`src/rtl/mips_pkg.sv`:
```
// ---------------------------------------------------------------------------
// mips_pkg : shared constants and types for the mips fetch front end
// Rev 1.0
// ---------------------------------------------------------------------------
`default_nettype none

package mips_pkg;

  localparam logic [31:0] PC_INIT_DEFAULT = 32'h8002_0000;
  localparam logic [31:0] WORD_BYTES      = 32'd4;

  typedef struct packed {
    logic [31:0] instr;
    logic [31:0] pc;
  } fetch_entry_t;

endpackage

`default_nettype wire

```
`src/rtl/fetch_fifo.sv`:
```
// ---------------------------------------------------------------------------
// fetch_fifo : in-order FIFO of fetched instructions with push, pop, flush
// Rev 1.0
// ---------------------------------------------------------------------------
`default_nettype none

module fetch_fifo
  import mips_pkg::*;
#(
  parameter int DEPTH = 4
) (
  input  logic                     clk,
  input  logic                     reset,
  input  logic                     i_push,
  input  fetch_entry_t             i_data,
  input  logic                     i_pop,
  input  logic                     i_flush,
  output logic [$clog2(DEPTH):0]   o_count,
  output fetch_entry_t             o_head,
  output logic                     o_full,
  output logic                     o_empty
);

  localparam int AW = $clog2(DEPTH);
  localparam int CW = AW + 1;
  localparam logic [CW-1:0] c_depth = CW'(DEPTH);

  fetch_entry_t      r_mem [DEPTH];
  logic [AW-1:0]     r_rd_ptr;
  logic [AW-1:0]     r_wr_ptr;
  logic [CW-1:0]     r_count;
  logic              w_pop;
  logic              w_push;

  assign o_empty = (r_count == '0);
  assign o_full  = (r_count == c_depth);
  assign o_count = r_count;
  assign o_head  = r_mem[r_rd_ptr];

  // A pop in the same cycle frees the slot, so a push into a full FIFO is legal then.
  assign w_pop  = i_pop && !o_empty;
  assign w_push = i_push && (!o_full || w_pop);

  always_ff @(posedge clk) begin
    if (reset || i_flush) begin
      r_rd_ptr <= '0;
      r_wr_ptr <= '0;
      r_count  <= '0;
    end else begin
      if (w_push) r_wr_ptr <= r_wr_ptr + 1'b1;
      if (w_pop)  r_rd_ptr <= r_rd_ptr + 1'b1;
      case ({w_push, w_pop})
        2'b10:   r_count <= r_count + 1'b1;
        2'b01:   r_count <= r_count - 1'b1;
        default: r_count <= r_count;
      endcase
    end
  end

  always_ff @(posedge clk) begin
    if (w_push && !i_flush) r_mem[r_wr_ptr] <= i_data;
  end

  always @(posedge clk) begin
    if (!reset && !i_flush) assert (!(i_push && o_full && !w_pop));
  end

endmodule

`default_nettype wire

```
`src/rtl/ifetch_queue.sv`:
```
// ---------------------------------------------------------------------------
// ifetch_queue : sequential instruction fetch with credit-limited requests,
//                in-order response buffering and redirect/flush handling
// Rev 1.0
// ---------------------------------------------------------------------------
`default_nettype none

module ifetch_queue
  import mips_pkg::*;
#(
  parameter logic [31:0] PC_INIT = PC_INIT_DEFAULT,
  parameter int          DEPTH   = 4,
  parameter int          MAX_OUT = 2
) (
  input  logic        clk,
  input  logic        reset,
  output logic        mem_req,
  output logic [31:0] mem_addr,
  input  logic        mem_gnt,
  input  logic        mem_rvalid,
  input  logic [31:0] mem_rdata,
  output logic        out_valid,
  output logic [31:0] out_instr,
  output logic [31:0] out_pc,
  input  logic        out_ready,
  input  logic        redirect_valid,
  input  logic [31:0] redirect_pc,
  output logic        align_err
);

  localparam int CW = $clog2(DEPTH) + 1;
  localparam int OW = $clog2(MAX_OUT) + 1;
  localparam logic [31:0]   c_depth   = 32'(DEPTH);
  localparam logic [OW-1:0] c_max_out = OW'(MAX_OUT);

  logic [31:0]   r_fetch_pc;
  logic [31:0]   r_rsp_pc;
  logic [OW-1:0] r_outstanding;
  logic [OW-1:0] r_discard;
  logic          r_align_err;

  logic [CW-1:0] w_count;
  fetch_entry_t  w_head;
  fetch_entry_t  w_wr_entry;
  logic          w_full;
  logic          w_empty;
  logic          w_grant;
  logic          w_rvalid;
  logic          w_keep;
  logic          w_pop;
  logic [OW-1:0] w_out_next;
  logic          w_credit_ok;

  // Credit counts both buffered and in-flight words so every response has a slot.
  assign w_credit_ok = ((32'(w_count) + 32'(r_outstanding)) < c_depth) &&
                       (r_outstanding < c_max_out) && !w_full;

  assign mem_req  = !reset && !redirect_valid && w_credit_ok;
  assign mem_addr = r_fetch_pc;

  assign w_grant    = mem_req && mem_gnt;
  assign w_rvalid   = mem_rvalid && !reset;
  assign w_keep     = w_rvalid && (r_discard == '0) && !redirect_valid;
  assign w_pop      = out_valid && out_ready;
  assign w_out_next = r_outstanding + OW'(w_grant) - OW'(w_rvalid);

  assign w_wr_entry.instr = mem_rdata;
  assign w_wr_entry.pc    = r_rsp_pc;

  fetch_fifo #(
    .DEPTH (DEPTH)
  ) u_fifo (
    .clk     (clk),
    .reset   (reset),
    .i_push  (w_keep),
    .i_data  (w_wr_entry),
    .i_pop   (w_pop),
    .i_flush (redirect_valid),
    .o_count (w_count),
    .o_head  (w_head),
    .o_full  (w_full),
    .o_empty (w_empty)
  );

  assign out_valid = !reset && !w_empty;
  assign out_instr = w_head.instr;
  assign out_pc    = w_head.pc;
  assign align_err = !reset && r_align_err;

  always_ff @(posedge clk) begin
    if (reset) begin
      r_fetch_pc    <= PC_INIT;
      r_rsp_pc      <= PC_INIT;
      r_outstanding <= '0;
      r_discard     <= '0;
      r_align_err   <= 1'b0;
    end else begin
      r_outstanding <= w_out_next;
      r_align_err   <= redirect_valid && (redirect_pc[1:0] != 2'b00);
      if (redirect_valid) begin
        // Everything still in flight after this edge belongs to the old stream.
        r_fetch_pc <= {redirect_pc[31:2], 2'b00};
        r_rsp_pc   <= {redirect_pc[31:2], 2'b00};
        r_discard  <= w_out_next;
      end else begin
        if (w_grant) r_fetch_pc <= r_fetch_pc + WORD_BYTES;
        if (w_rvalid) begin
          if (r_discard != '0) r_discard <= r_discard - 1'b1;
          else                 r_rsp_pc  <= r_rsp_pc + WORD_BYTES;
        end
      end
    end
  end

endmodule

`default_nettype wire
```
`config.mk`:
```
export PLATFORM = ihp-sg13g2
export DESIGN_NAME = ifetch_queue
export DESIGN_NICKNAME = d
export VERILOG_FILES = /design/src/rtl/mips_pkg.sv /design/src/rtl/fetch_fifo.sv /design/src/rtl/ifetch_queue.sv
export SDC_FILE = /design/constraint.sdc
export NUM_CORES = 1
export LEC_CHECK = 0
export ABC_AREA = 1
export ABC_CLOCK_PERIOD_IN_PS = 4840
export BUFFER_PORTS_ARGS = -buffer_cell sg13g2_buf_4
export CORE_MARGIN = 17
export CORE_UTILIZATION = 60
export DETAILED_ROUTE_END_ITERATION = 10
export HOLD_SLACK_MARGIN = 0.15
export PLACE_DENSITY = 0.82
export SKIP_CTS_REPAIR_TIMING = 1
export SYNTH_ARGS = -nofsm -noshare
export SYNTH_HDL_FRONTEND = slang
export SYNTH_SLANG_ARGS = --single-unit
export TNS_END_PERCENT = 20
```
`constraint.sdc`:
```
create_clock -name clk -period 4.84 [get_ports clk]
set_clock_uncertainty 0.05 [all_clocks]
set_input_delay 0.242 -clock clk [delete_from_list [all_inputs] [get_ports clk]]
set_output_delay 0.242 -clock clk [all_outputs]
set_load 0.03 [all_outputs]
```
==> summary.md, run 1 <==
| Metric | Value |
|---|---|
| Leak | `837.7 nW` |
| Synth top area cells | `dfrbpq_1 57%, nand2_1 12%, o21ai_1 8.9%, a21oi_1 6.5%, buf_1 3.3%` |
| Pre-CTS setup slack | `1.956 ns` |
| FF+latch area | `15770 um2` |
| Tcrit/Tclk final | `0.6240` |
| WL/cell | `23.64 um` |
| Final count of negative-setup-slack endpoints | `0` |
| Syn Area/Cell | `15.58 um2` |
| CTS tree | `done` |
| Cell row count | `56` |
| Die X | `249.1 um` |
| Die area | `62040 um2` |
| Worst EP required | `4.99 ns` |
| Tapcells | `0` |
| RSZ-0062 raised after global routing | `false` |
| Inserted Clock Buffers | `50` |
| Die Height | `249.1 um` |
| Initial Util | `0.6111` |
| Clock Sinks | `322` |
| Yosys warns | `1` |
| Share of the yosys chip area belonging to registers | `0.5684` |
| Post-synth top area share | `0.5684` |
| Layout cell share with drive strength beyond 1 | `0.09412` |
| Clock-pin slew of the registers on the worst-case setup and hold paths | `0.03 ns` |
| Setup TNS | `0 ns` |
| Clock Root Buffer | `buf_8` |
| Maximum vdd drop | `6664 uV` |
| Max-Cap Viols | `0` |
| Drt first-iter violations | `934` |
| Gpl congestion | `0.5511` |
| Vias per cell | `5.808` |
| ANT cells | `0` |
| Final wirelength | `57530 um` |
| PortBufs | `164` |
| CP Max Fanout | `8` |
| Fmax | `0.3311 GHz` |
| Worst setup SP type | `flop` |
| Setup WS post-layout | `1.820 ns` |
| Synth Instances | `1781` |
| Area of the multi-input gates | `10330 um2` |
| Largest net degree at the start of global routing | `9` |
| Leading area contributor after synthesis | `dfrbpq_1` |
| Max-fanout violation count | `0` |
| Metal3 WL | `24140 um` |
| I/O pin total | `169` |
| Core area | `45420 um2` |
| Final worst path period need | `3.020 ns` |
| Clock Latency Late Sink | `0.32 ns` |
| First-pass GRT wire length | `88420 um` |
| Post-synthesis register bit count | `322` |
| Area grow syn2layout | `30.65%` |
| Final ANT Viol Nets | `0` |
| Vias | `14.13k` |
| Hold/Removal Path Class | `in2reg` |
| Final slew viol count | `0` |
| Slew at the pin with the worst max-slew slack | `0.3550 ns` |
| Vias in the first global route | `13.87k` |
| Final net count | `2497` |
| Status | `completed` |
| DP HPWL | `42690 um` |
| Metal2 wire length | `30420 um` |
| Fillers | `1788` |
| Crit path DAT | `3.17 ns` |
| Metal4 WL | `2894 um` |
| GRT Total Usage | `0.1168` |
| 1st-pass router iterations | `5` |
| Count leader, synth | `nand2_1` |
| DRC viols | `0` |
| Yosys cell types | `23` |
| Overall Power | `0.006985 W` |
| Antenna violations before repair | `0` |
| Cell area after synthesis | `27750 um2` |
| Most used flip-flop cell after synthesis | `dfrbpq_1` |
| CP endpoint kind | `flop` |
| Relative slew slack | `0.8584` |
| Area after DPL | `32800 um2` |
| Clock Path Buffers | `3` |
| H-tree levels | `3` |
| Fin. Hold Viols | `0` |
| Kind of critical path | `reg2reg` |
| Grt ovf | `0` |
| Design Area, Final | `36260 um2` |
| Post-synth top cells | `467 x nand2_1, 322 x dfrbpq_1, 272 x o21ai_1` |
| Power Density | `192.6 nW/um2` |
-- per-stage QoR --
step           hold slack, ns  std cells    util
4_1_cts               0.04673       2370  0.7758
3_5_place_dp           0.2314       2312  0.7222
6_report               0.1464       2433  0.7984
3_3_place_gp           0.2269       2312  0.7222
5_1_grt                0.1533       2433  0.7984
2_1_floorplan          0.2180       2105       -
-- per-layer routing --
metal   global-route usage  part of all wire
Metal5                   0            0.0012
Metal4            0.005391             0.050
Metal3              0.1820              0.42
Metal2              0.2916              0.53
-- power breakdown --
| group | internal (W) | switching (W) | total [W] |
|---|---|---|---|
| logic | 0.000280 | 0.000404 | 0.000684 |
| registers | 0.00384 | 0.0000702 | 0.00391 |
| clock network | 0.00160 | 0.000794 | 0.00239 |
-- kinds of logic (layout without fill, tap and decap cells) --
family          count (synthesis)  in the layout  synth area share
flops                         322            322            0.5684
simple gates                  620            620            0.1721
xor+xnor                        6              6          0.003138
compound gates                572            572            0.1967
buf+inv                       259            587           0.05910
other cells                     2            326         0.0005230
-- registers in the layout, indices dropped and copies added (netlist names), named ones only --
name,flops
mem_addr,30
r_align_err,1
r_discard,2
r_outstanding,2
r_rsp_pc,30
u_fifo.o_count,3
u_fifo.r_mem,248
u_fifo.r_rd_ptr,2
u_fifo.r_wr_ptr,2
-- path summary, 6_finish.rpt --
kind,depth (start not counted),start,slack [ns],end
setup / recovery,15,r_rsp_pc[2]$_SDFFE_PP0P_,1.82,r_rsp_pc[31]$_SDFFE_PP1P_
hold / removal,5,redirect_pc[10],0.15,mem_addr[10]$_SDFFE_PP0P_
hold reg to reg,2,u_fifo.r_mem[1][34]$_DFFE_PP_,0.24,u_fifo.r_mem[1][34]$_DFFE_PP_
setup reg to reg,15,r_rsp_pc[2]$_SDFFE_PP0P_,1.82,r_rsp_pc[31]$_SDFFE_PP1P_
-- final cells by class --
class | count | share of cell area
repair buffers | 397 | 0.1280
tie cells | 326 | 0.06525
flip-flops and latches | 322 | 0.4350
multi-input cells | 1198 | 0.2847
inverters | 132 | 0.01981
clock buffers | 58 | 0.06715
-- layout by cell type (no fill, tap or decap) --
master	count
or2_1	1
inv_1	132
nor2b_1	8
nand3b_1	1
buf_8	9
nand4_1	12
nand2b_1	8
buf_16	49
o21ai_1	272
dlygate4sd3_1	63
dfrbpq_1	322
and2_1	2
a221oi_1	24
xor2_1	2
nor3_2	5
a21oi_1	198
xnor2_1	4
buf_1	170
nand3_1	64
nor3_1	14
buf_4	164
nor2_1	36
nand2_1	467
tiehi	322
tielo	4
nand2_2	2
a22oi_1	78
-- critical path, stage by stage, from the launching register on --
cell	delay [ns]
dfrbpq_1	0.21
nand3_1	0.17
nor3_2	0.18
nand4_1	0.32
nor3_2	0.20
nand4_1	0.27
nor3_2	0.17
nand4_1	0.25
nor3_2	0.17
nand4_1	0.27
nor3_2	0.28
nand3_1	0.16
nand2_1	0.06
nand2_1	0.07
nand2_2	0.04
nand2_2	0.04
Power figures use the tool's default switching activity.
==> run 2: changes to the inputs <==
ABC_CLOCK_PERIOD_IN_PS = 2500   (was 4840)
CORE_UTILIZATION = 53   (was 60)
PLACE_DENSITY = 0.76   (was 0.82)
clock period = 2.5 ns   (was 4.84 ns; I/O delays follow)
==> run 2 against run 1 <==
Clock-buffer cell count unchanged. Hold slack improved by 0.036 ns. Largest power group unchanged. Critical endpoint unchanged. Final cell count increased by 2.1%. Via count decreased by 1.1%. Die area increased by 11%. Total power increased by 94%.
==> summary.md, run 2 (synthesized netlist as in run 1, its figures left out) <==
| Metric | Value |
|---|---|
| Relative slew slack | `0.8363` |
| RSZ-0062 raised after global routing | `true` |
| Fmax | `0.4111 GHz` |
| Vias in the first global route | `13.72k` |
| Commonest non-fill, non-tap cell in the layout | `nand2_1` |
| Internal | `0.01107 W` |
| RR Endpoint | `r_rsp_pc[31]$_SDFFE_PP1P_` |
| Final ANT Viol Nets | `0` |
| Worst EP required | `2.65 ns` |
| Hold/Removal Path Class | `in2reg` |
| Area grow syn2layout | `32.64%` |
| Worst reg2reg startpoint | `r_rsp_pc[2]$_SDFFE_PP0P_` |
| Max reg flops | `248` |
| Inserted Clock Buffers | `50` |
| DP HPWL | `41950 um` |
| Layout cell share with drive strength beyond 1 | `0.1018` |
| Drt first-iter violations | `666` |
| Cell row count | `60` |
| Vias | `13.97k` |
| Tcrit/Tclk final | `0.9731` |
| Pre-CTS setup slack | `-0.1002 ns` |
| ANT cells | `0` |
| Initial Util | `0.5356` |
| H-tree levels | `3` |
| First-pass GRT wire length | `86590 um` |
| Seq pwr share | `0.558` |
| Crit path DAT | `2.58 ns` |
| Status | `completed` |
| Final net count | `2549` |
| Gpl congestion | `0.5560` |
| 1st-pass router iterations | `5` |
| Antenna violations before repair | `0` |
| Fin. Hold Viols | `0` |
| WL/cell | `22.60 um` |
| Max-Cap Viols | `0` |
| PortBufs | `164` |
| Final wirelength | `56170 um` |
| Worst hold slack | `0.1820 ns` |
| Die Height | `262.8 um` |
| Clock Root Buffer | `buf_8` |
| Clock Sinks | `322` |
| Most frequent cells in the layout | `465 x nand2_1, 322 x tiehi, 320 x dfrbpq_1` |
| CTS tree | `done` |
| R2R depth | `18` |
| Power share of the clock group | `0.344` |
| Worst setup SP type | `flop` |
| Max-fanout violation count | `0` |
| Hold Path Origin | `mem_rvalid` |
| DRC viols | `0` |
| Vias per cell | `5.623` |
| CP endpoint kind | `flop` |
| Clock Latency Late Sink | `0.33 ns` |
| GRT Total Usage | `0.1017` |
| Sw power | `0.002463 W` |
| FF+latch area | `15780 um2` |
| Sw Share | `0.1819` |
| Final slew viol count | `0` |
| Tapcells | `0` |
| Die X | `262.8 um` |
| Final worst path period need | `2.433 ns` |
| Final count of negative-setup-slack endpoints | `0` |
| Core area | `51820 um2` |
| Worst Hold Depth | `7` |
| Fillers | `2349` |
| Grt ovf | `0` |
| Maximum vdd drop | `11280 uV` |
| Hold endpoint | `r_discard[0]$_SDFFE_PP0P_` |
| Kind of critical path | `reg2reg` |
| Largest net degree at the start of global routing | `9` |
| Placed cell count | `2341` |
| Leak | `1193 nW` |
| Die area | `69080 um2` |
| Slew at the pin with the worst max-slew slack | `0.4104 ns` |
| I/O pin total | `169` |
| CP Max Fanout | `8` |
| Worst reg2reg setup slack | `0.07 ns` |
| Util after Layout | `0.7104` |
| Final non-filler cell total | `2485` |
| Gate power share | `0.097` |
| Power Density | `367.7 nW/um2` |
| Overall Power | `0.01354 W` |
| Area of the multi-input gates | `10380 um2` |
| Clock-pin slew of the registers on the worst-case setup and hold paths | `0.03 ns` |
| Top reg by flops | `u_fifo.r_mem` |
| Clock Path Buffers | `3` |
| Setup WS post-layout | `0.06734 ns` |
==> run 2: cell types whose count changed in the layout (fill, tap and decap cells not counted), sizes merged <==
cell / change
buf: +48
dlygate4sd3: +4
==> run 2: worst max path at each step <==
stage | slack (ns) | cells past startpoint | start | to
floorplan | 0.12 | 15 | r_rsp_pc[2]$_SDFFE_PP0P_ | r_rsp_pc[31]$_SDFFE_PP1P_
global placement | 0.05 | 15 | r_rsp_pc[2]$_SDFFE_PP0P_ | r_rsp_pc[31]$_SDFFE_PP1P_
detailed placement | -0.10 | 15 | r_rsp_pc[2]$_SDFFE_PP0P_ | r_rsp_pc[31]$_SDFFE_PP1P_
CTS | -0.11 | 15 | r_rsp_pc[2]$_SDFFE_PP0P_ | r_rsp_pc[31]$_SDFFE_PP1P_
global route | -0.13 | 15 | mem_addr[3]$_SDFFE_PP0P_ | mem_addr[28]$_SDFFE_PP0P_
finish | 0.07 | 18 | r_rsp_pc[2]$_SDFFE_PP0P_ | r_rsp_pc[31]$_SDFFE_PP1P_
==> run 2: cell type report <==
class	count	share of cell area
tie cells	326	0.06427
clock buffers	58	0.06614
inverters	132	0.01952
flip-flops and latches	322	0.4286
multi-input cells	1198	0.2819
repair buffers	449	0.1396
==> run 2: critical path: stages, from the launching register on <==
cell	delay [ns]
dfrbpq_2	0.19
nand3_1	0.12
nor3_2	0.13
nand4_1	0.17
nor3_2	0.17
nand4_1	0.19
nor3_2	0.18
nand4_1	0.14
buf_2	0.11
nor3_2	0.12
nand4_1	0.14
buf_2	0.12
nor3_2	0.11
buf_8	0.11
nand3_1	0.09
nand2_1	0.07
nand2_2	0.05
nand2_2	0.04
nand2_2	0.04
==> run 2: power groups by stage <==
stage	Sequential [W]	Clock, W	Combinational (W)
global placement	0.00760	0	0.00122
finish	0.00756	0.00466	0.00132
global route	0.00758	0.00487	0.00144
floorplan	0.00760	0	0.000696
detailed placement	0.00761	0	0.00124
CTS	0.00756	0.00469	0.00125
==> run 2: stage by stage <==
| stage | instance area (um2) | setup TNS [ns] |
|---|---|---|
| after global routing | 36810 | -1.011 |
| after detailed placement | 33070 | -0.3314 |
| after floorplan | 30110 | 0 |
| final | 36810 | 0 |
| after global placement | 33070 | 0 |
| after CTS | 35510 | -0.3698 |
==> run 2: per-layer routing <==
layer	vias up	share of wire	global-route usage	wire length [um]
Metal1	7347	-	-	-
Metal2	6294	0.51	0.2407	28830
Metal3	330	0.46	0.1716	25560
Metal4	2	0.031	0.001184	1764
Metal5	-	0.00025	0	14
==> run 3: changes to the inputs <==
CORE_UTILIZATION = 45   (was 53)
PLACE_DENSITY = 0.66   (was 0.76)
==> run 3 against run 2 <==
Total power barely moved. Largest cell class unchanged. Clock-buffer cell count unchanged. Global-route usage fell by 1.4 points. Hold slack hardly changed. Register-to-register slack got worse by 0.03 ns. First-iteration DRC count is 12% lower. Die area rose by 15%. Final cell count is 0.28% higher. Core utilization fell by 10 points. Via count fell by 2.4%. Combinational power barely moved.
==> summary.md, run 3 (synthesized netlist as in run 1, its figures left out) <==
| Metric | Value |
|---|---|
| Status | `completed` |
| CP Depth | `16` |
| R2R depth | `16` |
| Drt first-iter violations | `585` |
| Tapcells | `0` |
| CP most frequent cell | `nor3_2` |
| Antenna violations before repair | `0` |
| Maximum vdd drop | `8077 uV` |
| Final wirelength | `55390 um` |
| 1st-pass router iterations | `5` |
| Core area | `60860 um2` |
| PortBufs | `164` |
| Vias per cell | `5.474` |
| Hold Path Origin | `mem_rvalid` |
| Clock Path Buffers | `3` |
| GR Util Metal3 | `0.1564` |
| Overall Power | `0.01352 W` |
| Seq pwr share | `0.559` |
| Gate power share | `0.097` |
| Metal4 Resource Use GR | `0.0002152` |
| First-pass GRT wire length | `86580 um` |
| Sw Share | `0.1807` |
| DRC viols | `0` |
| Worst Hold Depth | `7` |
| Crit path DAT | `2.61 ns` |
| Max-Cap Viols | `0` |
| Buf/Inv on CP | `2` |
| Top reg by flops | `u_fifo.r_mem` |
| Crit-path max cell delay | `0.20 ns` |
| Leak | `1734 nW` |
| Clock Sinks | `322` |
| Fin. Hold Viols | `0` |
| Max-fanout violation count | `0` |
| Setup crit start | `r_rsp_pc[3]$_SDFFE_PP0P_` |
| Die X | `282.4 um` |
| Final worst path period need | `2.458 ns` |
| CP endpoint kind | `flop` |
| Setup TNS | `0 ns` |
| Area after DPL | `33100 um2` |
| Worst setup SP type | `flop` |
| Hold/Removal Path Class | `in2reg` |
| Vias in the first global route | `13.75k` |
| Power share of the clock group | `0.344` |
| Worst reg2reg startpoint | `r_rsp_pc[3]$_SDFFE_PP0P_` |
| Kind of critical path | `reg2reg` |
| RSZ-0062 raised after global routing | `true` |
| Fmax | `0.4068 GHz` |
| Grt ovf | `0` |
| Gpl congestion | `0.5388` |
| Worst EP required | `2.65 ns` |
| Power Density | `366.7 nW/um2` |
| Clock Latency Late Sink | `0.32 ns` |
| Worst hold slack | `0.1819 ns` |
| Kind of cell adding the most delay to the critical path | `simple AND/OR/NAND/NOR gates` |
| Commonest non-fill, non-tap cell in the layout | `nand2_1` |
| Tcrit/Tclk final | `0.9832` |
| Final net count | `2556` |
| Sw power | `0.002443 W` |
| Design Area, Final | `36880 um2` |
| CTS tree | `done` |
| Max reg flops | `248` |
| Layout cell share with drive strength beyond 1 | `0.1023` |
| Cell row count | `65` |
| DP HPWL | `41970 um` |
| Clock Root Buffer | `buf_8` |
| Die Height | `282.4 um` |
| Vias | `13.64k` |
| Most frequent cells in the layout | `462 x nand2_1, 322 x tiehi, 320 x dfrbpq_1` |
| H-tree levels | `3` |
| Fillers | `3151` |
| Slew at the pin with the worst max-slew slack | `0.2779 ns` |
| CP max-delay cell | `nand4_1` |
| Internal | `0.01108 W` |
| Relative slew slack | `0.8892` |
| Largest net degree at the start of global routing | `9` |
| Clock-pin slew of the registers on the worst-case setup and hold paths | `0.03 ns` |
| Final ANT Viol Nets | `0` |
| Die area | `79720 um2` |
| Final slew viol count | `0` |
| WL/cell | `22.23 um` |
| I/O pin total | `169` |
| Critical path cell sequence | `nand3_1 -> nor3_2 -> nand4_1 -> nor3_2 -> nand4_1 -> nor3_2 -> nand4_1 -> nor3_2 -> nand4_1 -> buf_2 -> nor3_2 -> buf_2 -> nand2_2 -> nand2_2 -> nand3_1 -> a21oi_1` |
| Area grow syn2layout | `32.88%` |
| Metal2 usage | `0.1990` |
| CP Max Fanout | `5` |
| GRT Total Usage | `0.08797` |
| Initial Util | `0.4561` |
| Final count of negative-setup-slack endpoints | `0` |
| Top Usage Layer GRT | `Metal2` |
| ANT cells | `0` |
| Inserted Clock Buffers | `50` |
-- run 3: routing by layer --
metal / up-vias / wire, um / part of all wire
Metal5: - / 10 / 0.00018
Metal4: 2 / 818 / 0.015
Metal3: 173 / 26450 / 0.48
Metal2: 6107 / 28110 / 0.51
Metal1: 7358 / - / -
-- run 3: metrics by stage --
step	utilization	setup WS (ns)	cells
after floorplan	-	0.1184	2105
after global placement	0.5439	0.1120	2345
after detailed placement	0.5439	0.05196	2345
after CTS	0.5839	0.03215	2403
after global routing	0.6061	-0.1689	2492
final	0.6061	0.04188	2492
-- run 3: worst paths after layout --
kind / end / slack (ns)
worst max-delay path: r_rsp_pc[28]$_SDFFE_PP0P_ / 0.04
worst min-delay path: r_discard[0]$_SDFFE_PP0P_ / 0.18
worst min register to register: u_fifo.r_mem[2][3]$_DFFE_PP_ / 0.24
worst max register to register: r_rsp_pc[28]$_SDFFE_PP0P_ / 0.04
-- run 3: cell type report --
type                       instances  area (um2)  share of cell area
sequential                       322       15780              0.4278
timing repair buffer             456        5216              0.1414
tie                              326        2366             0.06415
inverter                         132       720.3             0.01953
clock buffer                      58        2435             0.06602
multi-input combinational       1198       10370              0.2811
-- run 3: worst reg2reg max path, stage by stage, from the launching register on --
cell and delay [ns]:
dfrbpq_2 0.19, nand3_1 0.12, nor3_2 0.12, nand4_1 0.16, nor3_2 0.18, nand4_1 0.20, nor3_2 0.18, nand4_1 0.19
nor3_2 0.17, nand4_1 0.14, buf_2 0.12, nor3_2 0.12, buf_2 0.14, nand2_2 0.07, nand2_2 0.04, nand3_1 0.07
a21oi_1 0.07
-- run 3: power groups by stage --
stage,clock network (W),logic [W],registers (W)
after detailed placement,0,0.00125,0.00761
after CTS,0.00471,0.00126,0.00756
after global routing,0.00489,0.00146,0.00758
final,0.00465,0.00132,0.00756
after floorplan,0,0.000696,0.00760
after global placement,0,0.00123,0.00761
